$ cat src/rtl/mul_arbiter_if.sv
// mul_arbiter_if: bundles the requester-side handshake and the
// shared-multiplier bus of mul_arbiter.
//   slave  modport: arbiter view (takes requests and multiplier results,
//                   drives ack/valid/product/err/busy and multiplier controls)
//   master modport: environment view (requesters plus shared multiplier)
interface mul_arbiter_if #(
   parameter int DATA_BITS = 32,
   parameter int REQ_NUM   = 4
);
   localparam int RESULT_BITS = 2 * DATA_BITS;

   logic [REQ_NUM-1:0]           req;
   logic [REQ_NUM-1:0]           req_sign;
   logic [REQ_NUM*DATA_BITS-1:0] req_a;
   logic [REQ_NUM*DATA_BITS-1:0] req_b;
   logic [REQ_NUM-1:0]           ack;
   logic [REQ_NUM-1:0]           valid;
   logic [RESULT_BITS-1:0]       product;
   logic                         err;
   logic                         busy;
   logic                         mul_en;
   logic                         mul_sign;
   logic [DATA_BITS-1:0]         mul_cand;
   logic [DATA_BITS-1:0]         mul_plier;
   logic                         mul_done;
   logic [RESULT_BITS-1:0]       mul_product;

   modport slave (
      input  req, req_sign, req_a, req_b, mul_done, mul_product,
      output ack, valid, product, err, busy, mul_en, mul_sign, mul_cand, mul_plier
   );

   modport master (
      output req, req_sign, req_a, req_b, mul_done, mul_product,
      input  ack, valid, product, err, busy, mul_en, mul_sign, mul_cand, mul_plier
   );
endinterface

$ cat src/rtl/mul_arbiter.sv
// mul_arbiter: round-robin arbiter sharing one multiplier among REQ_NUM
// requesters. One operation in flight at a time: IDLE picks a winner and
// captures its operands, ISSUE pulses ack/mul_en, WAIT waits for mul_done
// (or aborts after TIMEOUT cycles), RESP pulses valid (with err on abort).
// Ports:
//   clk    rising-edge clock
//   rst_n  asynchronous active-low reset
//   bus    mul_arbiter_if.slave (requests, ack/valid/product/err/busy,
//          shared-multiplier controls and results)
// All outputs are registered; each is computed from the next state so it
// lines up with the state it belongs to.
module mul_arbiter #(
   parameter int DATA_BITS = 32,
   parameter int REQ_NUM   = 4,
   parameter int TIMEOUT   = 255
) (
   input logic          clk,
   input logic          rst_n,
   mul_arbiter_if.slave bus
);
   localparam int RESULT_BITS = 2 * DATA_BITS;
   localparam int IDX_W       = (REQ_NUM > 2) ? 2 : 1;

   typedef enum logic [1:0] {
      ST_IDLE  = 2'd0,
      ST_ISSUE = 2'd1,
      ST_WAIT  = 2'd2,
      ST_RESP  = 2'd3
   } state_t;

   state_t                 state_q, state_d;
   logic [IDX_W-1:0]       ptr_q, ptr_d;
   logic [IDX_W-1:0]       gid_q, gid_d;
   logic [DATA_BITS-1:0]   cand_q, cand_d;
   logic [DATA_BITS-1:0]   plier_q, plier_d;
   logic                   sign_q, sign_d;
   logic [15:0]            cnt_q, cnt_d;
   logic                   errflag_q, errflag_d;
   logic [RESULT_BITS-1:0] product_q, product_d;
   logic [REQ_NUM-1:0]     ack_q, ack_d;
   logic [REQ_NUM-1:0]     valid_q, valid_d;
   logic                   err_q, err_d;
   logic                   busy_q, busy_d;
   logic                   mul_en_q, mul_en_d;

   logic                   win_found;
   logic [IDX_W-1:0]       win_idx;
   int                     scan_j;

   function automatic logic [REQ_NUM-1:0] onehot(input logic [IDX_W-1:0] idx);
      logic [REQ_NUM-1:0] v;
      v      = {REQ_NUM{1'b0}};
      v[idx] = 1'b1;
      return v;
   endfunction

   // Round-robin search: first set req bit at or above ptr, wrapping.
   always_comb begin
      win_found = 1'b0;
      win_idx   = ptr_q;
      scan_j    = 0;
      for (int k = 0; k < REQ_NUM; k++) begin
         scan_j = int'(ptr_q) + k;
         if (scan_j >= REQ_NUM) begin
            scan_j = scan_j - REQ_NUM;
         end else begin
            scan_j = scan_j;
         end
         if (!win_found && bus.req[scan_j[IDX_W-1:0]]) begin
            win_found = 1'b1;
            win_idx   = scan_j[IDX_W-1:0];
         end else begin
            win_found = win_found;
         end
      end
   end

   // Next-state and next-output logic.
   always_comb begin
      state_d   = state_q;
      ptr_d     = ptr_q;
      gid_d     = gid_q;
      cand_d    = cand_q;
      plier_d   = plier_q;
      sign_d    = sign_q;
      cnt_d     = cnt_q;
      errflag_d = errflag_q;
      product_d = product_q;
      ack_d     = {REQ_NUM{1'b0}};
      valid_d   = {REQ_NUM{1'b0}};
      err_d     = 1'b0;
      mul_en_d  = 1'b0;
      case (state_q)
         ST_IDLE: begin
            if (win_found) begin
               gid_d    = win_idx;
               cand_d   = bus.req_a[win_idx*DATA_BITS +: DATA_BITS];
               plier_d  = bus.req_b[win_idx*DATA_BITS +: DATA_BITS];
               sign_d   = bus.req_sign[win_idx];
               ptr_d    = (win_idx == IDX_W'(REQ_NUM - 1)) ? {IDX_W{1'b0}}
                                                           : win_idx + IDX_W'(1);
               ack_d    = onehot(win_idx);
               mul_en_d = 1'b1;
               state_d  = ST_ISSUE;
            end else begin
               state_d = ST_IDLE;
            end
         end
         ST_ISSUE: begin
            cnt_d   = 16'd0;
            state_d = ST_WAIT;
         end
         ST_WAIT: begin
            // mul_done wins over a timeout landing on the same cycle.
            if (bus.mul_done) begin
               product_d = bus.mul_product;
               errflag_d = 1'b0;
               valid_d   = onehot(gid_q);
               err_d     = 1'b0;
               state_d   = ST_RESP;
            end else if (cnt_q == 16'(TIMEOUT - 1)) begin
               errflag_d = 1'b1;
               valid_d   = onehot(gid_q);
               err_d     = 1'b1;
               state_d   = ST_RESP;
            end else begin
               cnt_d = cnt_q + 16'd1;
            end
         end
         ST_RESP: begin
            state_d = ST_IDLE;
         end
         default: begin
            state_d = ST_IDLE;
         end
      endcase
      busy_d = (state_d != ST_IDLE);
   end

   // State register and registered outputs.
   always_ff @(posedge clk or negedge rst_n) begin
      if (!rst_n) begin
         state_q   <= ST_IDLE;
         ptr_q     <= {IDX_W{1'b0}};
         gid_q     <= {IDX_W{1'b0}};
         cand_q    <= {DATA_BITS{1'b0}};
         plier_q   <= {DATA_BITS{1'b0}};
         sign_q    <= 1'b0;
         cnt_q     <= 16'd0;
         errflag_q <= 1'b0;
         product_q <= {RESULT_BITS{1'b0}};
         ack_q     <= {REQ_NUM{1'b0}};
         valid_q   <= {REQ_NUM{1'b0}};
         err_q     <= 1'b0;
         busy_q    <= 1'b0;
         mul_en_q  <= 1'b0;
      end else begin
         state_q   <= state_d;
         ptr_q     <= ptr_d;
         gid_q     <= gid_d;
         cand_q    <= cand_d;
         plier_q   <= plier_d;
         sign_q    <= sign_d;
         cnt_q     <= cnt_d;
         errflag_q <= errflag_d;
         product_q <= product_d;
         ack_q     <= ack_d;
         valid_q   <= valid_d;
         err_q     <= err_d;
         busy_q    <= busy_d;
         mul_en_q  <= mul_en_d;
      end
   end

   assign bus.ack       = ack_q;
   assign bus.valid     = valid_q;
   assign bus.product   = product_q;
   assign bus.err       = err_q;
   assign bus.busy      = busy_q;
   assign bus.mul_en    = mul_en_q;
   assign bus.mul_sign  = sign_q;
   assign bus.mul_cand  = cand_q;
   assign bus.mul_plier = plier_q;
endmodule

$ cat src/flat_wrapper.sv
// flat-port wrapper written by rule: the top's interface ports become plain ports
module mul_arbiter_flat 
#(
   parameter int DATA_BITS = 32,
   parameter int REQ_NUM   = 4,
   parameter int TIMEOUT   = 255
)
  (clk, rst_n, bus_req, bus_req_sign, bus_req_a, bus_req_b, bus_mul_done, bus_mul_product, bus_ack, bus_valid, bus_product, bus_err, bus_busy, bus_mul_en, bus_mul_sign, bus_mul_cand, bus_mul_plier);
  mul_arbiter_if #(.DATA_BITS(DATA_BITS), .REQ_NUM(REQ_NUM)) bus_i ();
  input logic clk;
  input logic rst_n;
  input wire logic [$bits(bus_i.req)-1:0] bus_req;
  input wire logic [$bits(bus_i.req_sign)-1:0] bus_req_sign;
  input wire logic [$bits(bus_i.req_a)-1:0] bus_req_a;
  input wire logic [$bits(bus_i.req_b)-1:0] bus_req_b;
  input wire logic [$bits(bus_i.mul_done)-1:0] bus_mul_done;
  input wire logic [$bits(bus_i.mul_product)-1:0] bus_mul_product;
  output wire logic [$bits(bus_i.ack)-1:0] bus_ack;
  output wire logic [$bits(bus_i.valid)-1:0] bus_valid;
  output wire logic [$bits(bus_i.product)-1:0] bus_product;
  output wire logic [$bits(bus_i.err)-1:0] bus_err;
  output wire logic [$bits(bus_i.busy)-1:0] bus_busy;
  output wire logic [$bits(bus_i.mul_en)-1:0] bus_mul_en;
  output wire logic [$bits(bus_i.mul_sign)-1:0] bus_mul_sign;
  output wire logic [$bits(bus_i.mul_cand)-1:0] bus_mul_cand;
  output wire logic [$bits(bus_i.mul_plier)-1:0] bus_mul_plier;
  assign bus_i.req = bus_req;
  assign bus_i.req_sign = bus_req_sign;
  assign bus_i.req_a = bus_req_a;
  assign bus_i.req_b = bus_req_b;
  assign bus_i.mul_done = bus_mul_done;
  assign bus_i.mul_product = bus_mul_product;
  assign bus_ack = bus_i.ack;
  assign bus_valid = bus_i.valid;
  assign bus_product = bus_i.product;
  assign bus_err = bus_i.err;
  assign bus_busy = bus_i.busy;
  assign bus_mul_en = bus_i.mul_en;
  assign bus_mul_sign = bus_i.mul_sign;
  assign bus_mul_cand = bus_i.mul_cand;
  assign bus_mul_plier = bus_i.mul_plier;
  mul_arbiter #(.DATA_BITS(DATA_BITS), .REQ_NUM(REQ_NUM), .TIMEOUT(TIMEOUT)) u_core (.clk(clk), .rst_n(rst_n), .bus(bus_i));
endmodule
$ cat config.mk
export PLATFORM = ihp-sg13g2
export DESIGN_NAME = mul_arbiter_flat
export DESIGN_NICKNAME = d
export VERILOG_FILES = /design/src/rtl/mul_arbiter_if.sv /design/src/rtl/mul_arbiter.sv /design/src/flat_wrapper.sv
export SDC_FILE = /design/constraint.sdc
export NUM_CORES = 1
export LEC_CHECK = 0
export BUFFER_PORTS_ARGS = -buffer_cell sg13g2_buf_4
export CAP_MARGIN = 20
export CELL_PAD_IN_SITES_DETAIL_PLACEMENT = 0
export CELL_PAD_IN_SITES_GLOBAL_PLACEMENT = 2
export CORE_ASPECT_RATIO = 0.6
export CORE_MARGIN = 25
export CORE_UTILIZATION = 27
export DETAILED_ROUTE_END_ITERATION = 6
export PLACE_DENSITY = 0.78
export SETUP_SLACK_MARGIN = 0.15
export SYNTH_ARGS = -nofsm -noshare
export SYNTH_HDL_FRONTEND = slang
export SYNTH_SLANG_ARGS = --single-unit
$ cat constraint.sdc
create_clock -name clk -period 1.3 [get_ports clk]
set_clock_uncertainty 0.15 [all_clocks]
set_input_delay 0 -clock clk [delete_from_list [all_inputs] [get_ports clk]]
set_output_delay 0 -clock clk [all_outputs]
set_load 0.03 [all_outputs]
==> results of run 1 <==
-- through the flow --
stage          power [mW]  hold slack (ns)    util  instance area (um^2)  setup TNS, ns
3_5_place_dp        24.64        0.0004047  0.4248                 26850         -17.76
4_1_cts             34.31          0.05801  0.5708                 36080         -7.406
3_3_place_gp        24.51         0.003886  0.4247                 26840         -12.09
5_1_grt             36.86          0.06784  0.5888                 37220         -17.03
2_1_floorplan       17.95         -0.09415       -                 17900              0
6_report            35.30          0.07897  0.5888                 37220         -8.785
-- final cells by class --
type / count / area, um^2
Fill cell: 3110 / 25990
Timing Repair Buffer: 1157 / 18470
Multi-Input combinational cell: 755 / 8486
Sequential cell: 162 / 7945
Clock buffer: 49 / 2223
Inverter: 14 / 83.46
Clock inverter: 2 / 10.89
-- logic make-up (layout without fill, tap and decap cells) --
kind of cell / count (synthesis) / count (layout) / share of synthesized area
AO/OA/AOI/OAI: 311 / 311 / 0.1841
AND/OR/NAND/NOR: 378 / 378 / 0.2116
buffers and inverters: 143 / 1222 / 0.08257
flip-flops: 162 / 162 / 0.4537
XOR/XNOR: 2 / 2 / 0.001660
multiplexers: 64 / 64 / 0.06638
-- routing by layer --
metal | GRT usage | vias to the layer above | part of all wire | routed length (um)
Metal4 | 0.009909 | 6 | 0.046 | 3498
Metal2 | 0.2717 | 6016 | 0.57 | 42850
Metal3 | 0.1475 | 404 | 0.39 | 29400
Metal5 | 0 | - | 0.00082 | 62
Metal1 | - | 6193 | - | -
-- registers in the layout, summed over array words and instances (netlist names) --
signal	count
u_core.bus.product	64
u_core.cnt_q	16
u_core.bus.valid	4
u_core.bus.err	1
u_core.bus.ack	4
u_core.gid_q	2
u_core.state_q	2
u_core.bus.mul_plier	32
u_core.bus.mul_cand	32
u_core.bus.mul_en	1
u_core.ptr_q	2
u_core.bus.busy	1
u_core.bus.mul_sign	1
-- power by group through the flow --
| stage | logic (mW) | registers [mW] | clock network [mW] |
|---|---|---|---|
| after floorplan | 5.61 | 12.3 | 0 |
| after global placement | 13.8 | 10.7 | 0 |
| after detailed placement | 13.9 | 10.8 | 0 |
| after CTS | 15.9 | 10.8 | 7.59 |
| after global routing | 18.1 | 11.0 | 7.84 |
| final | 17.0 | 10.8 | 7.53 |
-- cell usage after synthesis, drive strengths merged, types with 2 or more instances --
cell type  instances
dfrbpq           162
o21ai            157
nand3            142
buf              129
a21oi             75
and2              72
or3               68
a221oi            66
mux2              64
nand2             18
nor3              18
nor2              16
inv               14
nand2b            10
a22oi              8
nor2b              8
nor4               8
nand4              6
a21o               5
or2                5
and4               2
nand3b             2
or4                2
-- worst max-delay path, cell delays in order (launching register included) --
cell and delay [ns]:
dfrbpq_2 0.20, nand3b_1 0.12, and4_2 0.16, buf_8 0.10, buf_1 0.08, buf_8 0.08, buf_16 0.07, buf_16 0.07
o21ai_1 0.10, a21oi_2 0.09, or3_1 0.13
-- how the worst max path moves through the flow --
stage,to,slack [ns],cells past startpoint
floorplan,u_core.bus.mul_cand[0]$_DFFE_PN0P_,0.02,9
global placement,u_core.bus.mul_cand[6]$_DFFE_PN0P_,-0.21,8
detailed placement,u_core.bus.product[54]$_DFFE_PN0P_,-0.32,8
CTS,u_core.bus.mul_plier[9]$_DFFE_PN0P_,-0.14,9
global route,u_core.bus.mul_cand[7]$_DFFE_PN0P_,-0.25,9
finish,u_core.bus.mul_cand[15]$_DFFE_PN0P_,-0.17,10
-- placed cells by master, fill, tap and decap left out, types with 64 or more instances in the layout --
master / count
nand3_1: 142
o21ai_1: 157
buf_16: 104
a221oi_1: 66
buf_1: 141
mux2_1: 64
dfrbpq_1: 157
dlygate4sd3_1: 326
buf_8: 81
buf_4: 494
or3_1: 68
and2_1: 71
-- timing repair --
item,4_1_cts,5_1_grt
hold endpoints to repair,153,0
pin swaps,131,126
setup endpoints to repair,159,160
resized for setup,147,94
hold buffers,326,0
setup buffers,31,18
==> flow_summary_export.csv, run 1 <==
group,metric,value,unit
status,status,"finished with violations",
status,violations,"max-fanout violations, negative setup slack",
yosys,synth_area_leaders,"dfrbpq_1, o21ai_1, nand3_1",
power_and_ir_drop,clkPwrFrac,0.213,
grt,grt_use_total,0.1038,
yosys,synth_cells,1060,
power_and_ir_drop,static-leakage-power,2125,nW
grt,antenna_found_initial,0,
power_and_ir_drop,ir_drop,13.87,mV
route,first_pass_iters,5,
power_and_ir_drop,powerDensity,948.5,nW/um^2
worst_setup_path,end_kind,"flop",
hold_path,min-delay-start,"bus_req[1]",
placement,pre_cts_slack,-0.3200,ns
power_and_ir_drop,p_sw,10.58,mW
power_and_ir_drop,internal_power,24.72,mW
floorplan,num_io_pins,471,
yosys,ys_seq_area_frac,0.4537,
job,maxCapViolCount,0,
grt,grt_max_degree,17,
sta,final.min_clock_period,1.472,ns
finish,final_cells,2139,
yosys,avgSynthCellArea,16.50,um^2
sta,fmax,679.5,MHz
yosys,synth_area,17490,um^2
worst_setup_path,worst-r2r-setup-slack,-0.17,ns
placement,placedCellCount,1713,
hold_path,hold_path.class,"in2reg",
yosys,syn-num-nets,1391,
worst_setup_path,r2r_start,"u_core.ptr_q[1]$_DFFE_PN0P_",
worst_setup_path,crit_required,1.32,ns
clock_tree,htreeDepth,5,
yosys,yosysWarnings,1,
sta,rsz0062_at_grt,"yes",
finish,nets,2470,
yosys,synth_largest_area_cell,"dfrbpq_1",
worst_setup_path,critical_path.startpoint,"u_core.ptr_q[1]$_DFFE_PN0P_",
clock_tree,cts_sinks,162,
placement,place.gp.congestion,0.5706,
floorplan,row_count,51,
hold_path,whs_path_depth,5,
power_and_ir_drop,seqPwrFrac,0.306,
yosys,synth_cell_types,34,
yosys,yosys_most_used_dff,"dfrbpq_1",
power_and_ir_drop,power_frac_comb,0.481,
worst_setup_path,path_class,"reg2reg",
clock_tree,ctsRootBufferMaster,"buf_16",
finish,area_growth,112.7,%
sta,drv_fanout,1,
sta,post-route-period-util,1.132,
route,ant_nets,0,
floorplan,fp.dieW,378.6,um
power_and_ir_drop,sw_frac_of_total,0.2997,
worst_setup_path,r2r_end,"u_core.bus.mul_cand[15]$_DFFE_PN0P_",
sta,drv_slew,0,
sta,slew_headroom,0.8946,
worst_setup_path,reg2reg_depth,10,
sta,setup_ws,-0.1718,ns
clock_tree,cts_buffers,49,
yosys,synth_top_area_share,0.4537,
grt,grt_pass1_wl,109300,um
grt,grt_pass1_vias,13566,
route,vias_per_cell,5.899,
clock_tree,clock_latency,0.29,ns
worst_setup_path,cp-start-kind,"flop",
floorplan,coreArea,63200,um^2
clock_tree,cts_tree,"built",
floorplan,n_tap_cell,0,
grt,globalRoute.totalOverflow,0,
hold_path,hold_path_end,"u_core.bus.mul_en$_DFF_PN0_",
worst_setup_path,crit_path_max_fanout,8,
floorplan,initial_core_util,0.2768,
placement,port_buffers,470,
sta,max_slew.worst_pin.slew,0.2644,ns
route,vias,12619,
placement,dpl.hpwl,57110,um
floorplan,die-area,93570,um^2
finish,diodes,0,
route,drt-initial-drc-count,1086,
floorplan,die_h,247.2,um
route,drc,0,
worst_setup_path,cp.arrival,1.50,ns
sta,hold_violations,0,
clock_tree,clk_path_buf_depth,3,
yosys,ys_ff_latch,162,
finish,drive_gt1_frac,0.3834,
route,routed_wl,75810,um
route,wl_per_cell,35.44,um
clock_tree,path_clk_slew,0.02,ns
sta,setup_viol,124,
Note: power is estimated with default switching activity, not from simulation.
==> run 2: changes to the inputs <==
--- a/config.mk
+++ b/config.mk
@@ -5,15 +5,16 @@
 export SDC_FILE = /design/constraint.sdc
 export NUM_CORES = 1
 export LEC_CHECK = 0
+export ABC_AREA = 1
 export BUFFER_PORTS_ARGS = -buffer_cell sg13g2_buf_4
 export CAP_MARGIN = 20
 export CELL_PAD_IN_SITES_DETAIL_PLACEMENT = 0
-export CELL_PAD_IN_SITES_GLOBAL_PLACEMENT = 2
+export CELL_PAD_IN_SITES_GLOBAL_PLACEMENT = 1
 export CORE_ASPECT_RATIO = 0.6
 export CORE_MARGIN = 25
-export CORE_UTILIZATION = 27
+export CORE_UTILIZATION = 34
 export DETAILED_ROUTE_END_ITERATION = 6
-export PLACE_DENSITY = 0.78
+export PLACE_DENSITY = 0.8
 export SETUP_SLACK_MARGIN = 0.15
 export SYNTH_ARGS = -nofsm -noshare
 export SYNTH_HDL_FRONTEND = slang
==> run 2 against run 1 <==
The run still ends with max-fanout violations, negative setup slack unresolved. Global-route usage is 2.3 points higher. Routed wire length grew 3.3%. Fmax fell by 21%. Synthesized cell count up 12%. Worst setup slack got worse by 0.39 ns. Utilization is 13 points higher. Sequential share of layout area grew 0.17 points. Clock-buffer cell count is 3 higher. Flip-flop and latch count stayed put. Die area fell by 16%. Via count decreased by 0.34%. Critical path type unchanged. Critical endpoint is now u_core.bus.mul_plier[12]$_DFFE_PN0P_. Largest cell class unchanged. Highest routed layer unchanged.
==> flow_summary_export.csv, run 2 <==
group,metric,value,unit
status,status,"finished with violations",
status,violations,"max-fanout violations, negative setup slack",
sta,hold_violations,0,
placement,place.gp.congestion,0.5987,
worst_setup_path,cp.arrival,1.89,ns
route,dr_wl_metal4,4381,um
finish,layout_commonest_cell,"buf_4",
clock_tree,htreeDepth,5,
clock_tree,cts_sinks,162,
yosys,ys_ff_latch,162,
yosys,yosys_most_used_dff,"dfrbpq_1",
route,wl_per_cell,34.69,um
finish,fillers,2080,
finish,finalInstanceArea,36950,um^2
grt,grt_use_total,0.1265,
worst_setup_path,worst-r2r-setup-slack,-0.57,ns
sta,drv_fanout,1,
floorplan,n_tap_cell,0,
floorplan,num_io_pins,471,
worst_setup_path,end_kind,"flop",
finish,diodes,0,
worst_setup_path,crit_chain,"xnor2_1 -> nand2_2 -> nand2_2 -> nor2_2 -> nand4_1 -> nand2_2 -> buf_16 -> buf_4 -> buf_8 -> buf_1 -> nand3_1 -> nand2_1 -> nor2_2 -> nor2b_1",
yosys,synth_area,17760,um^2
placement,postPlaceCellArea,26480,um^2
floorplan,initial_core_util,0.3470,
worst_setup_path,r2r_start,"u_core.ptr_q[0]$_DFFE_PN0P_",
floorplan,die_h,227.0,um
yosys,synth_largest_area_cell,"dfrbpq_1",
yosys,ys_seq_area_frac,0.4470,
grt,grt_pass1_wl,110000,um
hold_path,hold_path_end,"u_core.bus.mul_plier[0]$_DFFE_PN0P_",
floorplan,coreArea,51160,um^2
sta,worst_hold_slack,0.05297,ns
worst_setup_path,critPathSlowestCell,"dfrbpq_2",
clock_tree,path_clk_slew,0.02,ns
floorplan,fp.dieW,345.0,um
finish,final_cells,2257,
finish,area_growth,108.1,%
route,wl_metal2,42490,um
sta,setup_viol,151,
sta,slew_headroom,0.8868,
sta,final.min_clock_period,1.866,ns
finish,nets,2585,
clock_tree,ctsRootBufferMaster,"buf_16",
yosys,avgSynthCellArea,14.96,um^2
route,dr_wl_metal3,31420,um
hold_path,hold_path.class,"in2reg",
yosys,synth_top_area_share,0.4470,
grt,globalRoute.totalOverflow,0,
route,ant_nets,0,
route,routed_wl,78290,um
yosys,synth_cells,1187,
worst_setup_path,crit_required,1.32,ns
yosys,synth.most_common_cell,"nand2_1",
placement,placedCellCount,1831,
sta,fmax,535.8,MHz
yosys,synth_common_cells,"nand2_1, nand3_1, dfrbpq_1",
sta,max_slew.worst_pin.slew,0.2838,ns
clock_tree,cts_tree,"built",
sta,setup_ws,-0.5665,ns
floorplan,row_count,46,
job,maxCapViolCount,0,
worst_setup_path,path_delay_family,"simple AND/OR/NAND/NOR gates",
clock_tree,clock_latency,0.30,ns
finish,drive_gt1_frac,0.4307,
floorplan,die-area,78320,um^2
worst_setup_path,worst_path_largest_cell_delay,0.26,ns
placement,pre_cts_slack,-0.6653,ns
worst_setup_path,cp-start-kind,"flop",
worst_setup_path,path_class,"reg2reg",
worst_setup_path,cp_common_cell,"nand2_2",
sta,post-route-period-util,1.436,
sta,drv_slew,0,
route,vias_per_cell,5.572,
placement,dpl.hpwl,54720,um
grt,grt_max_degree,17,
placement,port_buffers,470,
worst_setup_path,cp.buffers_inverters,4,
worst_setup_path,r2r_end,"u_core.bus.mul_plier[12]$_DFFE_PN0P_",
grt,grt_pass1_vias,13155,
route,drc,0,
yosys,syn-num-nets,1518,
yosys,synth_area_leaders,"dfrbpq_1, nand2_1, nand3_1",
route,vias,12576,
finish,layout_common_cells,"buf_4, dlygate4sd3_1, nand2_1",
sta,rsz0062_at_grt,"yes",
clock_tree,cts_buffers,49,
worst_setup_path,reg2reg_depth,14,
finish,largest_reg_flops,64,
hold_path,whs_path_depth,7,
route,drt-initial-drc-count,883,
hold_path,min-delay-start,"bus_req_b[32]",
worst_setup_path,critical_path.startpoint,"u_core.ptr_q[0]$_DFFE_PN0P_",
yosys,synth_cell_types,32,
grt,antenna_found_initial,0,
clock_tree,clk_path_buf_depth,3,
worst_setup_path,crit_path_max_fanout,8,
route,first_pass_iters,5,
yosys,yosysWarnings,1,
==> run 2: how the worst max path moves through the flow <==
stage | to | slack, ns | cells after the start
global placement | u_core.bus.mul_cand[4]$_DFFE_PN0P_ | -0.59 | 15
CTS | u_core.bus.mul_plier[10]$_DFFE_PN0P_ | -0.54 | 15
finish | u_core.bus.mul_plier[12]$_DFFE_PN0P_ | -0.57 | 14
floorplan | u_core.bus.mul_plier[16]$_DFFE_PN0P_ | -0.26 | 18
detailed placement | u_core.bus.mul_plier[0]$_DFFE_PN0P_ | -0.67 | 15
global route | u_core.bus.mul_plier[0]$_DFFE_PN0P_ | -0.71 | 15
==> run 2: cell families (layout without fill, tap and decap cells) <==
| family | Yosys count | count (layout) | synth area share |
|---|---|---|---|
| mux | 64 | 64 | 0.06540 |
| simple gates | 821 | 821 | 0.3835 |
| xor+xnor | 3 | 3 | 0.002452 |
| compound gates | 27 | 27 | 0.01420 |
| flops | 162 | 162 | 0.4470 |
| buf+inv | 110 | 1180 | 0.08747 |
==> run 2: routing by layer <==
metal / track usage / vias to the layer above / share of wire
Metal1: - / 6125 / -
Metal2: 0.3240 / 5948 / 0.54
Metal3: 0.1865 / 501 / 0.40
Metal4: 0.01104 / 2 / 0.056
Metal5: 0 / - / 0.000026
==> run 2: layout make-up <==
type | instances | area [um^2] | share of cell area
Sequential cell | 162 | 7949 | 0.2151
Inverter | 26 | 226.8 | 0.006139
Timing Repair Buffer | 1100 | 17520 | 0.4742
Clock inverter | 2 | 10.89 | 0.0002947
Clock buffer | 52 | 2244 | 0.06075
Multi-Input combinational cell | 915 | 8994 | 0.2434
==> run 2: through the flow <==
stage                 util  setup TNS (ns)
floorplan                -          -17.53
global placement    0.5175          -42.36
detailed placement  0.5175          -47.46
CTS                 0.7017          -38.89
global route        0.7221          -59.82
finish              0.7221          -43.17
==> run 2: worst min-delay path: stages <==
cell and delay [ns]:
buf_4 0.06, nand3_1 0.04, nand2_1 0.12, nand2_2 0.07, nand2_2 0.07, nor2_2 0.05, nor2_1 0.04
==> run 2: timing repair <==
item                                    4_1_cts  5_1_grt
hold buffers                                325        0
hold endpoints to repair                    157        0
endpoints found under the setup margin      159      161
gates resized for setup                     210      130
setup buffers                                26       21
pin swaps                                    45       68
Power of run 2 is not shown: default switching activity piles up to over one toggle a cycle in this logic, so the estimate is an artifact.
==> run 3: changes to the inputs <==
--- a/config.mk
+++ b/config.mk
@@ -5,7 +5,6 @@
 export SDC_FILE = /design/constraint.sdc
 export NUM_CORES = 1
 export LEC_CHECK = 0
-export ABC_AREA = 1
 export BUFFER_PORTS_ARGS = -buffer_cell sg13g2_buf_4
 export CAP_MARGIN = 20
 export CELL_PAD_IN_SITES_DETAIL_PLACEMENT = 0
@@ -14,7 +13,7 @@
 export CORE_MARGIN = 25
 export CORE_UTILIZATION = 34
 export DETAILED_ROUTE_END_ITERATION = 6
-export PLACE_DENSITY = 0.8
+export PLACE_DENSITY = 0.79
 export SETUP_SLACK_MARGIN = 0.15
 export SYNTH_ARGS = -nofsm -noshare
 export SYNTH_HDL_FRONTEND = slang
==> run 3 against run 2 <==
Critical path depth decreased by 5. Flip-flop and latch count unchanged. The flow still finishes with violations (max-fanout violations, negative setup slack). Utilization increased by 1.3 points.
==> flow_summary_export.csv, run 3 (synthesis results as in run 1) <==
group,metric,value,unit
finish,diodes,0,
finish,finalInstanceArea,37340,um^2
finish,regArea,7945,um^2
grt,grt_pass1_vias,13675,
sta,rsz0062_at_grt,"yes",
power_and_ir_drop,powerDensity,957.7,nW/um^2
finish,final_cells,2163,
floorplan,initial_core_util,0.3441,
worst_setup_path,crit_chain,"or3_1 -> and4_2 -> buf_16 -> buf_16 -> buf_2 -> buf_16 -> o21ai_1 -> a21oi_2 -> or3_1",
worst_setup_path,worst-r2r-setup-slack,-0.21,ns
route,drt-initial-drc-count,1546,
worst_setup_path,crit_required,1.32,ns
finish,nets,2494,
hold_path,hold_path_end,"u_core.bus.err$_DFF_PN0_",
floorplan,coreArea,50830,um^2
worst_setup_path,path_delay_family,"simple AND/OR/NAND/NOR gates",
power_and_ir_drop,ir_drop,11.40,mV
power_and_ir_drop,total_power,35.76,mW
clock_tree,cts_tree,"built",
placement,dpl.hpwl,55980,um
hold_path,min-delay-start,"bus_mul_done",
clock_tree,clock_latency,0.29,ns
placement,placedCellCount,1726,
sta,post-route-period-util,1.161,
worst_setup_path,worst_path_largest_cell_delay,0.19,ns
finish,multiInputGateArea,8413,um^2
floorplan,n_tap_cell,0,
finish,area_growth,113.5,%
finish,fillers,1949,
placement,pre_cts_slack,-0.2402,ns
floorplan,fp.dieW,342.8,um
power_and_ir_drop,static-leakage-power,1380,nW
sta,max_slew.worst_pin.slew,0.2917,ns
hold_path,hold_path.class,"in2reg",
route,routed_wl,81860,um
floorplan,die-area,77370,um^2
job,maxCapViolCount,0,
floorplan,die_h,225.7,um
clock_tree,htreeDepth,5,
sta,finalSetupTns,-10.37,ns
grt,grt_use_total,0.1294,
grt,antenna_found_initial,0,
clock_tree,cts_sinks,162,
status,status,"finished with violations",
clock_tree,clk_path_buf_depth,3,
route,ant_nets,0,
sta,setup_ws,-0.2096,ns
grt,grt_pass1_wl,112600,um
finish,final_util,0.7347,
route,drc,0,
worst_setup_path,end_kind,"flop",
sta,worst_hold_slack,0.07418,ns
finish,drive_gt1_frac,0.3708,
finish,layout_common_cells,"buf_4, dlygate4sd3_1, buf_1",
worst_setup_path,cp_common_cell,"buf_16",
sta,setup_viol,136,
clock_tree,ctsRootBufferMaster,"buf_16",
floorplan,row_count,46,
clock_tree,path_clk_slew,0.02,ns
grt,grt_max_degree,17,
worst_setup_path,r2r_end,"u_core.bus.mul_cand[18]$_DFFE_PN0P_",
sta,slew_headroom,0.8836,
grt,globalRoute.totalOverflow,0,
hold_path,whs_path_depth,3,
placement,postPlaceCellArea,26950,um^2
worst_setup_path,reg2reg_depth,9,
worst_setup_path,crit_path_max_fanout,7,
sta,drv_slew,0,
sta,final.min_clock_period,1.510,ns
sta,drv_fanout,1,
worst_setup_path,cp.arrival,1.53,ns
worst_setup_path,cp-start-kind,"flop",
finish,layout_commonest_cell,"buf_4",
sta,hold_violations,0,
worst_setup_path,path_class,"reg2reg",
finish,largest_reg_flops,64,
status,violations,"max-fanout violations, negative setup slack",
sta,fmax,662.4,MHz
route,vias,13680,
placement,port_buffers,470,
route,first_pass_iters,5,
floorplan,num_io_pins,471,
route,vias_per_cell,6.325,
route,wl_per_cell,37.85,um
placement,place.gp.congestion,0.5952,
worst_setup_path,critPathSlowestCell,"dfrbpq_2",
worst_setup_path,cp.buffers_inverters,4,
worst_setup_path,r2r_start,"u_core.ptr_q[1]$_DFFE_PN0P_",
clock_tree,cts_buffers,49,
[run 3: changes by cell type in the layout (fill, tap and decap cells not counted), sizes merged, moves of 46 or more]
cell    change
a221oi     +66
and2       +72
nand2     -355
a21oi      +61
nand2b     -46
or3        +68
buf        +77
nor2       -94
nand3      -60
nor2b      -46
o21ai     +147
[run 3: worst max path at each step]
stage	from	cells after the start	slack [ns]	endpoint
floorplan	u_core.ptr_q[1]$_DFFE_PN0P_	9	0.02	u_core.bus.mul_cand[0]$_DFFE_PN0P_
global placement	u_core.ptr_q[0]$_DFFE_PN0P_	8	-0.14	u_core.bus.mul_cand[6]$_DFFE_PN0P_
detailed placement	u_core.ptr_q[0]$_DFFE_PN0P_	9	-0.24	u_core.bus.mul_plier[17]$_DFFE_PN0P_
CTS	u_core.ptr_q[0]$_DFFE_PN0P_	8	-0.13	u_core.bus.mul_plier[31]$_DFFE_PN0P_
global route	u_core.ptr_q[0]$_DFFE_PN0P_	10	-0.26	u_core.bus.mul_cand[30]$_DFFE_PN0P_
finish	u_core.ptr_q[1]$_DFFE_PN0P_	9	-0.21	u_core.bus.mul_cand[18]$_DFFE_PN0P_
[run 3: final cells by class]
| class | instances | share of cell area |
|---|---|---|
| Sequential cell | 162 | 0.2128 |
| Multi-Input combinational cell | 755 | 0.2253 |
| Clock buffer | 49 | 0.05952 |
| Inverter | 14 | 0.002186 |
| Timing Repair Buffer | 1181 | 0.4999 |
| Clock inverter | 2 | 0.0002915 |
[run 3: report_power, final]
part / internal (mW) / switching [mW]
registers: 9.91 / 0.922
logic: 9.38 / 7.99
clock network: 5.46 / 2.10
[run 3: per-layer routing]
layer / wire length, um / track usage / part of all wire
Metal5: 83 / 0 / 0.0010
Metal4: 7840 / 0.01784 / 0.096
Metal2: 43310 / 0.3394 / 0.53
Metal3: 30630 / 0.1792 / 0.37
[run 3: what timing repair did]
| item | 4_1_cts | 5_1_grt |
|---|---|---|
| hold endpoints to repair | 145 | 0 |
| hold buffers | 326 | 0 |
| gates resized for setup | 152 | 89 |
| setup endpoints to repair | 159 | 161 |
| setup buffers | 35 | 25 |
| pin swaps | 155 | 129 |
[run 3: worst min-delay path, cell delays in order]
cell and delay [ns]:
dlygate4sd3_1 0.35, buf_4 0.09, nor2_2 0.03
